<file path="config.mk">
export PLATFORM = asap7
export DESIGN_NAME = avalon_rr_arbiter
export DESIGN_NICKNAME = d
export VERILOG_FILES = /design/src/rtl/avalon_rr_arbiter.sv
export SDC_FILE = /design/constraint.sdc
export NUM_CORES = 1
export LEC_CHECK = 0
export BUFFER_PORTS_ARGS = -buffer_cell BUFx4_ASAP7_75t_R
export CORE_ASPECT_RATIO = 1.2
export CORE_MARGIN = 1
export CORE_UTILIZATION = 33
export CORNER = TC
export DETAILED_ROUTE_END_ITERATION = 10
export GPL_TIMING_DRIVEN = 0
export PLACE_DENSITY = 0.95
export RECOVER_POWER = 25
export SYNTH_ARGS = -nofsm -noshare
export SYNTH_HDL_FRONTEND = slang
export SYNTH_SLANG_ARGS = --single-unit
</file>
<file path="constraint.sdc">
# times in ps, capacitances in fF
create_clock -name clk_sys -period 420 [get_ports clk_sys]
set_input_delay 42 -clock clk_sys [delete_from_list [all_inputs] [get_ports clk_sys]]
set_output_delay 42 -clock clk_sys [all_outputs]
set_load 3 [all_outputs]
</file>
<file path="src/rtl/avalon_rr_arbiter.sv">
// avalon_rr_arbiter: two-master round-robin Avalon-MM arbiter with tag FIFO routing read returns
module avalon_rr_arbiter #(
  parameter int ADDR = 32,
  parameter int TAG_DEPTH = 4
) (
  input  logic            clk_sys,
  input  logic            rst,
  input  logic [ADDR-1:0] m0_addr,
  input  logic            m0_write,
  input  logic [31:0]     m0_writedata,
  input  logic            m0_read,
  input  logic [3:0]      m0_byteenable,
  output logic            m0_waitrequest,
  output logic [31:0]     m0_readdata,
  output logic            m0_readdatavalid,
  input  logic [ADDR-1:0] m1_addr,
  input  logic            m1_write,
  input  logic [31:0]     m1_writedata,
  input  logic            m1_read,
  input  logic [3:0]      m1_byteenable,
  output logic            m1_waitrequest,
  output logic [31:0]     m1_readdata,
  output logic            m1_readdatavalid,
  output logic [ADDR-1:0] s_addr,
  output logic            s_write,
  output logic [31:0]     s_writedata,
  output logic            s_read,
  output logic [3:0]      s_byteenable,
  input  logic            s_waitrequest,
  input  logic [31:0]     s_readdata,
  input  logic            s_readdatavalid
);
  localparam int PW = $clog2(TAG_DEPTH);
  typedef enum logic [1:0] {IDLE, GNT0, GNT1} state_t;
  state_t state_q, state_d;
  logic last_q, last_d;
  logic [PW:0] tag_count_q, tag_count_d;
  logic [PW-1:0] wr_ptr_q, wr_ptr_d, rd_ptr_q, rd_ptr_d;
  logic [TAG_DEPTH-1:0] tags_q, tags_d;
  logic [1:0] req;
  logic gnt, sel, sel_read, sel_write, full, read_blocked, accept, push, pop, head;
  always_comb begin
    req = {m1_read | m1_write, m0_read | m0_write};
    gnt = state_q != IDLE;
    sel = state_q == GNT1;
    sel_read = gnt & (sel ? m1_read : m0_read);
    sel_write = gnt & (sel ? m1_write : m0_write);
    full = tag_count_q == (PW+1)'(TAG_DEPTH);
    read_blocked = sel_read & full;
    s_read = sel_read & !full;
    s_write = sel_write;
    s_addr = !gnt ? '0 : sel ? m1_addr : m0_addr;
    s_writedata = !gnt ? '0 : sel ? m1_writedata : m0_writedata;
    s_byteenable = !gnt ? '0 : sel ? m1_byteenable : m0_byteenable;
    m0_waitrequest = state_q == GNT0 ? s_waitrequest | read_blocked : 1'b1;
    m1_waitrequest = state_q == GNT1 ? s_waitrequest | read_blocked : 1'b1;
    accept = (s_read | s_write) & !s_waitrequest;
    push = accept & s_read;
    pop = s_readdatavalid & (tag_count_q != '0);
    head = tags_q[rd_ptr_q];
    m0_readdatavalid = pop & !head;
    m1_readdatavalid = pop & head;
    m0_readdata = s_readdata;
    m1_readdata = s_readdata;
    state_d = !gnt ? (req == 2'b11 ? (last_q ? GNT0 : GNT1) : req[0] ? GNT0 : req[1] ? GNT1 : IDLE)
                   : (accept | !req[sel]) ? IDLE : state_q;
    last_d = accept ? sel : last_q;
    tags_d = tags_q;
    tags_d[wr_ptr_q] = push ? sel : tags_q[wr_ptr_q];
    wr_ptr_d = wr_ptr_q + PW'(push);
    rd_ptr_d = rd_ptr_q + PW'(pop);
    tag_count_d = tag_count_q + (PW+1)'(push) - (PW+1)'(pop);
  end
  always_ff @(posedge clk_sys) begin
    if (rst) begin
      state_q <= IDLE;
      last_q <= 1'b1;
      tag_count_q <= '0;
      wr_ptr_q <= '0;
      rd_ptr_q <= '0;
      tags_q <= '0;
    end else begin
      state_q <= state_d;
      last_q <= last_d;
      tag_count_q <= tag_count_d;
      wr_ptr_q <= wr_ptr_d;
      rd_ptr_q <= rd_ptr_d;
      tags_q <= tags_d;
    end
  end
endmodule

</file>
**After elaboration in Yosys (flattened, before gate mapping)**

Index checks and enable logic that the tools add are counted.

- Bits in registers: 14
- Input bits: 176
- Output and inout port bits: 138
- Word-level logic and storage cells: 66

- Add/subtract/negate cells: 4
- Magnitude comparators: 4
- Eq/ne operators: 5
- Muxes and demuxes: 26
- Bitwise logic cells: 14
- Reduce and logical (&&, ||, !) cells: 7

Operators by type and width:

| kind | count |
|---|---|
| two-way mux 32 bit | 4 |
| two-way mux 2 bit | 6 |
| two-way mux 1 bit | 10 |
| AND 1 bit | 9 |
| two-way mux 4 bit | 2 |
| < comparator 2 x 3 -> 1 bit, second input constant | 2 |
| OR 1 bit | 5 |
| adder 2 x 1 -> 2 bit | 2 |
| binary-select mux 1 bit (select 2 bit) | 2 |
| bitwise mux 4 bit | 1 |
| equality test 2 bit, second input constant | 2 |
| zero test 1 bit | 4 |
| adder 3 x 1 -> 3 bit | 1 |
| equality test 3 bit, second input constant | 1 |
| nonzero test 3 bit | 1 |
| subtractor 3 x 1 -> 3 bit | 1 |
| demux 1 bit (select 2 bit) | 1 |
| equality test 2 x 1 -> 1 bit, second input constant | 1 |
| greater-or-equal comparator 2 x 1 -> 1 bit, second input constant | 1 |
| < comparator 1 x 2 -> 1 bit, second input constant | 1 |
| != test 2 x 1 -> 1 bit, second input constant | 1 |
| nonzero test 2 bit | 1 |
| logical AND 1 bit | 1 |

**Depth between registers and ports, before layout**

Gate-level depths: netlist (run 1).

- Depth after elaboration: 9
- Mapped depth: 11
- Mapped depth without buffers: 9

**Least setup slack after synthesis (run 1)**

No wires, ideal clock.

- Path kind: register to register
- From: register tag_count_q[1]
- To: register tag_count_q[2]
- Library setup time: 20.7 ps
- Data arrival time: 300.6 ps
- Required time: 399.3 ps
- Setup slack: 98.8 ps
- Cell stages (with the launch flop): 11
- Path buffers: 1
- Clock period less this slack: 321.2 ps
- Path through: DFFHQNx1 NAND2x2 OA21x2 OA21x2 BUFx6f NAND2x1 AOI21x1 FAx1 XOR2x2 XNOR2x2 NOR2x1

- Word-level cells in the longest chain between the ends: 8
- Elaborated cells on any way between the ends: 10
- Those cells by class: add/sub: 2; eq/ne: 1; bitwise: 5; reduce/logical: 2

RTL lines:

| item | line | source |
|---|---|---|
| start: declaration | 37 | `logic [PW:0] tag_count_q, tag_count_d;` |
| start signal: assignment | 85 | `tag_count_q <= tag_count_d;` |
| equality test 3 bit | 48 | `full = tag_count_q == (PW+1)'(TAG_DEPTH);` |
| zero test 1 bit | 50 | `s_read = sel_read & !full;` |
| AND 1 bit | 50 |  |
| OR 1 bit | 57 | `accept = (s_read \| s_write) & !s_waitrequest;` |
| AND 1 bit | 57 |  |
| AND 1 bit | 58 | `push = accept & s_read;` |
| adder 3 x 1 -> 3 bit | 72 | `tag_count_d = tag_count_q + (PW+1)'(push) - (PW+1)'(pop);` |
| subtractor 3 x 1 -> 3 bit (*) | 72 |  |

Mark *: on every way between the ends. The rest lies on a longest branch, timed or not.
A chain may end at the register's enable or synchronous reset.

**Worst setup path in the final report (run 1)**

- From: register tag_count_q[0]
- To: register tag_count_q[2]

The elaborated chain is that of the path after synthesis.

==> flow_metrics.env, run 1 <==
export IMPL_numClockSinks=14
export IMPL_clkLatencyLatePin_ps=42
export IMPL_syn_area_um2=28.2
export IMPL_portBuffers=281
export IMPL_drt_pass1_iterations=4
export IMPL_fin_cells=608
export IMPL_avgViaCountPerCell=6.18
export IMPL_cts_hold_buf=0
export IMPL_drt_iter0_drc=55
export IMPL_finalWeightedCongestion=0.587
export IMPL_drive_above_1_share_pct=74.2
export IMPL_cap_violations=0
export IMPL_drc=0
export IMPL_r2r_end="tag_count_q[2]"
export IMPL_crit_required_ps=450
export IMPL_worstMarginPinSlew_ps=61.0
export IMPL_cts_clk_slew_worst_paths_ps=24
export IMPL_post_cts_setup_buffer_count=0
export IMPL_dieArea_um2=127
export IMPL_hold_violations=0
export IMPL_setup_violations=0
export IMPL_critPathMaxFanout=9
export IMPL_synth_top_area_cell="AO22x1"
export IMPL_use_m3_pct=23.0
export IMPL_drt_wl_total_mm=1.41
export IMPL_ys_flop_type="DFFHQNx1"
export IMPL_hpwl_mm=1.30
export IMPL_totalNegativeSetupSlack_ps=0
export IMPL_synth_area_leaders="AO22x1, BUFx2, DFFHQNx1"
export IMPL_syn_inst=250
export IMPL_final_common_cell="BUFx4"
export IMPL_place_ws_ps=85.3
export IMPL_die_h_um=12.1
export IMPL_cts_buffers=3
export IMPL_rrSetupSlack_ps=87
export IMPL_max_stage_delay_ps=76
export IMPL_fin_crit_ps=333
export IMPL_grt_pass1_vias=3825
export IMPL_core_area_um2=83.6
export IMPL_fin_hold_ws_ps=32.7
export IMPL_cp_slowest_cell="DFFHQNx1"
export IMPL_final_cell_mix="BUFx4, BUFx2, AO22x1, DFFHQNx1, INVx1"
export IMPL_leakage_nw=61.2
export IMPL_start_util_pct=33.7
export IMPL_worst_slack_ps=86.6
export IMPL_clockRootBuffer="BUFx2"
export IMPL_clock_skew_ps=2.61
export IMPL_avgSynthCellArea_um2=0.113
export IMPL_ctsResizeCount=0
export IMPL_fin_total_pwr_mw=0.352
export IMPL_crit_chain="NAND2x2 -> OA21x2 -> OA21x2 -> BUFx6f -> NAND2x1 -> AOI21x1 -> FAx1 -> XOR2x2 -> XNOR2x2 -> NOR2x1"
export IMPL_rsz0062_at_grt="false"
export IMPL_endpoint_kind="flip-flop"
export IMPL_worstSetupPathType="flip-flop to flip-flop"
export IMPL_drv_slew=0
export IMPL_start_kind="flip-flop"
export IMPL_ys_seq_area_share_pct=14.5
export IMPL_synth_top_area_share_pct=32.1
export IMPL_use_m4_pct=13.3
export IMPL_ant_nets=0
export IMPL_syn_to_final_growth_pct=110
export IMPL_antennaDiodeCount=0
export IMPL_vias=3757
export IMPL_worst_path_most_repeated_cell="OA21x2"
export IMPL_grt_pass1_wl_mm=2.06
export IMPL_powerDensity_nw_per_um2=5940
export IMPL_hp_class="primary input to flip-flop"
export IMPL_syn_num_nets=427
export IMPL_final_nets=713
export IMPL_yosysUniqueCellTypes=32
export IMPL_htree_levels=1
export IMPL_cts_tree="built"
export IMPL_grt_max_degree=11
export IMPL_overflow=0
export IMPL_dieWidth_um=10.4
export IMPL_rows=37
export IMPL_r2r_cells=10
export IMPL_fillers=394
export IMPL_max_freq_mhz=3000
export IMPL_grtUsageTotal_pct=12.9
export IMPL_pin_count=314
export IMPL_ir_drop_mv=1.52
export IMPL_dp_cells=605
export IMPL_fin_crit_sh_pct=79.4
export IMPL_worstPathArrival_ps=363
export IMPL_ys_ff_latch=14
export IMPL_grt_busiest_layer="M3"
export IMPL_crit_end="tag_count_q[2]"
export IMPL_ys_warn_count=1
export IMPL_maxSlewHeadroom_pct=80.9
export IMPL_synthArstFlopShare_pct=0
export IMPL_status="finished, final reports clean"
export IMPL_clock_path_buffers=2
export IMPL_wire_per_inst_um=2.33
export IMPL_rr_startpoint="tag_count_q[0]"
export IMPL_crit_start="tag_count_q[0]"
export IMPL_use_m2_pct=21.8
==> sequential cells by signal, summed over array words and instances, names as in the netlist <==
register and cells:
wr_ptr_q 2, rd_ptr_q 2, last_q 1, tags_q 4, tag_count_q 3, state_q 2
==> cells in the mapped netlist (3+ instances only) <==
| master | n |
|---|---|
| AOI21x1 | 5 |
| BUFx2 | 80 |
| OAI21x1 | 6 |
| OR2x2 | 5 |
| AND4x1 | 4 |
| AO21x1 | 6 |
| OA211x2 | 3 |
| INVx1 | 9 |
| NOR2x1 | 7 |
| XNOR2x2 | 4 |
| AO22x1 | 69 |
| OR4x1 | 5 |
| AND2x2 | 3 |
| NAND2x1 | 4 |
| DFFHQNx1 | 14 |
| OA21x2 | 5 |
==> power by group <==
| part | internal, mW | switching [mW] | total [mW] |
|---|---|---|---|
| logic | 0.153 | 0.118 | 0.272 |
| clock network | 0.00741 | 0.0119 | 0.0193 |
| registers | 0.0520 | 0.00899 | 0.0610 |
| total | 0.213 | 0.139 | 0.352 |
==> worst min path at each step <==
stage              start          to  slack [ps]  cells after the start
6_report             rst  state_q[1]          33                      3
2_1_floorplan        rst  state_q[1]          56                      2
3_5_place_dp   tags_q[3]   tags_q[3]          68                      2
5_1_grt              rst  state_q[1]          30                      3
3_3_place_gp   tags_q[3]   tags_q[3]          67                      2
4_1_cts              rst  state_q[1]          32                      3
==> kinds of logic (layout without fill, tap and decap cells) <==
| group | Yosys count | in the layout | share of synthesized area [%] |
|---|---|---|---|
| simple gates | 36 | 36 | 12.4 |
| compound gates | 100 | 100 | 45.7 |
| fa+ha+maj | 1 | 1 | 0.724 |
| flops | 14 | 14 | 14.5 |
| xor+xnor | 5 | 5 | 2.84 |
| buf+inv | 94 | 378 | 23.9 |
==> layer usage <==
metal | part of all wire [%] | wire length, µm | vias up
M6 | 0 | 0 | 0
M4 | 23 | 327 | 144
M3 | 39 | 546 | 419
M2 | 28 | 393 | 1768
M1 | - | - | 1426
M5 | 10 | 147 | 0
M7 | 0 | 0 | -
==> critical path: cells and delay by family (launching register included) <==
family	cells	cell delay [ps]
xor gates and xnor gates	2	76
buffers and inverters	1	21
and+or+nand+nor	3	50
AOI/OAI and AO/OA	3	72
DFF	1	76
adders and majority gates	1	24
==> through the flow <==
step | util, % | instance area (µm²)
floorplan | - | 28.2
global placement | 70.6 | 59.0
detailed placement | 70.6 | 59.0
CTS | 70.9 | 59.3
global route | 70.9 | 59.3
finish | 70.9 | 59.3
==> final cells by class <==
class	instances	area (µm²)	share of cell area [%]
timing repair buffer	281	28.7	48.4
clock buffer	3	0.219	0.369
inverter	11	0.539	0.910
sequential	14	4.08	6.89
tap	74	2.16	3.64
buffer	83	6.21	10.5
multi-input combinational	142	17.4	29.3
Power figures use the tool's default switching activity.
==> run 2, diff against run 1 <==
- clock period: 420 -> 346 ps (I/O delays scaled with it)
==> flow_metrics.env, run 2 (synthesized netlist as in run 1, its figures left out) <==
export IMPL_drt_wl_total_mm=1.42
export IMPL_p_seq_share_pct=17.4
export IMPL_finalWeightedCongestion=0.587
export IMPL_pin_count=314
export IMPL_grt_pass1_vias=3825
export IMPL_setup_violations=0
export IMPL_cts_tree="built"
export IMPL_grt_max_degree=11
export IMPL_dieWidth_um=10.4
export IMPL_critPathMaxFanout=9
export IMPL_cp_slowest_cell="DFFHQNx2"
export IMPL_final_common_cell="BUFx4"
export IMPL_hp_class="primary input to flip-flop"
export IMPL_p_int_mw=0.259
export IMPL_hold_violations=0
export IMPL_crit_required_ps=376
export IMPL_powerDensity_nw_per_um2=7220
export IMPL_multi_input_area_um2=17.4
export IMPL_dieArea_um2=127
export IMPL_rsz0062_at_grt="false"
export IMPL_status="finished, final reports clean"
export IMPL_p_clk_share_pct=5.5
export IMPL_start_util_pct=33.7
export IMPL_grtUsageTotal_pct=12.9
export IMPL_drive_above_1_share_pct=74.3
export IMPL_pwr_share_comb_pct=77.1
export IMPL_drt_iter0_drc=61
export IMPL_overflow=0
export IMPL_core_area_um2=83.6
export IMPL_final_cell_mix="BUFx4, BUFx2, AO22x1, DFFHQNx1, INVx1"
export IMPL_numClockSinks=14
export IMPL_worstPathArrival_ps=362
export IMPL_p_sw_share_pct=39.5
export IMPL_clock_skew_ps=2.94
export IMPL_hpwl_mm=1.30
export IMPL_antennaDiodeCount=0
export IMPL_drc=0
export IMPL_fin_crit_ps=332
export IMPL_final_nets=713
export IMPL_rrSetupSlack_ps=14
export IMPL_rows=37
export IMPL_drv_slew=0
export IMPL_cts_clk_slew_worst_paths_ps=25
export IMPL_portBuffers=281
export IMPL_wire_per_inst_um=2.33
export IMPL_ant_nets=0
export IMPL_fillers=393
export IMPL_top_register="tags_q"
export IMPL_endpoint_kind="flip-flop"
export IMPL_totalNegativeSetupSlack_ps=0
export IMPL_p_switching_mw=0.169
export IMPL_worstSetupPathType="flip-flop to flip-flop"
export IMPL_seqCellArea_um2=4.10
export IMPL_fin_total_pwr_mw=0.428
export IMPL_grt_pass1_wl_mm=2.06
export IMPL_worst_path_most_repeated_cell="OA21x2"
export IMPL_ir_drop_mv=1.84
export IMPL_vias=3776
export IMPL_largest_reg_flops=4
export IMPL_cts_buffers=3
export IMPL_avgViaCountPerCell=6.21
export IMPL_clkLatencyLatePin_ps=42
export IMPL_drt_pass1_iterations=4
export IMPL_htree_levels=1
export IMPL_leakage_nw=61.2
export IMPL_max_stage_delay_ps=78
export IMPL_cap_violations=0
export IMPL_clockRootBuffer="BUFx2"
export IMPL_clock_path_buffers=2
export IMPL_maxSlewHeadroom_pct=81.3
export IMPL_reg_largest_list="tags_q x4, tag_count_q x3"
export IMPL_die_h_um=12.1
export IMPL_start_kind="flip-flop"
export IMPL_fin_crit_sh_pct=95.9
export IMPL_crit_chain="NAND2x2 -> OA21x2 -> OA21x2 -> BUFx6f -> NAND2x1 -> AOI21x1 -> FAx1 -> XOR2x2 -> XNOR2x2 -> NOR2x1"
export IMPL_worstMarginPinSlew_ps=59.9
export IMPL_max_freq_mhz=3010
export IMPL_cts_hold_buf=0
export IMPL_syn_to_final_growth_pct=110
-- run 2: cell types whose count changed in the layout (fill, tap and decap cells not counted) --
cell      before  now
DFFHQNx1      14   13
DFFHQNx2       0    1
-- run 2: critical path: cells and delay by family (launching register included) --
family | cells | cell delay [ps]
flip-flops | 1 | 78
adder cells (fa/ha/maj) | 1 | 24
buffers and inverters | 1 | 21
AO/OA/AOI/OAI | 3 | 72
AND/OR/NAND/NOR | 3 | 47
XOR/XNOR | 2 | 76
-- run 2: worst paths after layout --
kind | start | to | cells after the start
max reg2reg | tag_count_q[0] | tag_count_q[2] | 10
min reg2reg | tags_q[3] | tags_q[3] | 2
max | tag_count_q[0] | tag_count_q[2] | 10
min | rst | state_q[1] | 3
-- run 2: cell type report --
class | instances | area share (%)
repair buffers | 281 | 48.4
multi-input cells | 142 | 29.3
plain buffers | 83 | 10.5
flip-flops and latches | 14 | 6.91
well taps | 74 | 3.64
inverters | 11 | 0.910
clock buffers | 3 | 0.369
-- run 2: stage by stage --
step	worst slack (ps)	hold WS, ps	util [%]	area, µm²	cells
floorplan	24.8	48.1	-	28.2	250
global placement	16.4	67.3	70.6	59.0	605
detailed placement	11.3	68.0	70.6	59.0	605
CTS	12.2	24.4	70.9	59.3	608
global route	2.19	22.8	70.9	59.3	608
finish	14.2	24.8	70.9	59.3	608
-- run 2: power groups by stage --
stage / clock network [mW] / registers [mW] / logic, mW
finish: 0.0236 / 0.0744 / 0.330
global route: 0.0250 / 0.0752 / 0.343
CTS: 0.0238 / 0.0740 / 0.332
detailed placement: 0 / 0.0762 / 0.331
global placement: 0 / 0.0758 / 0.327
floorplan: 0 / 0.0750 / 0.185
-- run 2: repair_timing --
action                                  CTS  global route
endpoints found under the setup margin    0             1
resized for setup                         0             1
setup buffers                             0             0
-- run 2: routing by layer --
metal  routed length, µm  GRT usage [%]  vias to the layer above
M4                   331           13.3                      144
M2                   391           21.8                     1784
M1                     -              -                     1426
M3                   547           23.0                      422
M7                     0              0                        -
M6                     0              0                        0
M5                   147           6.30                        0
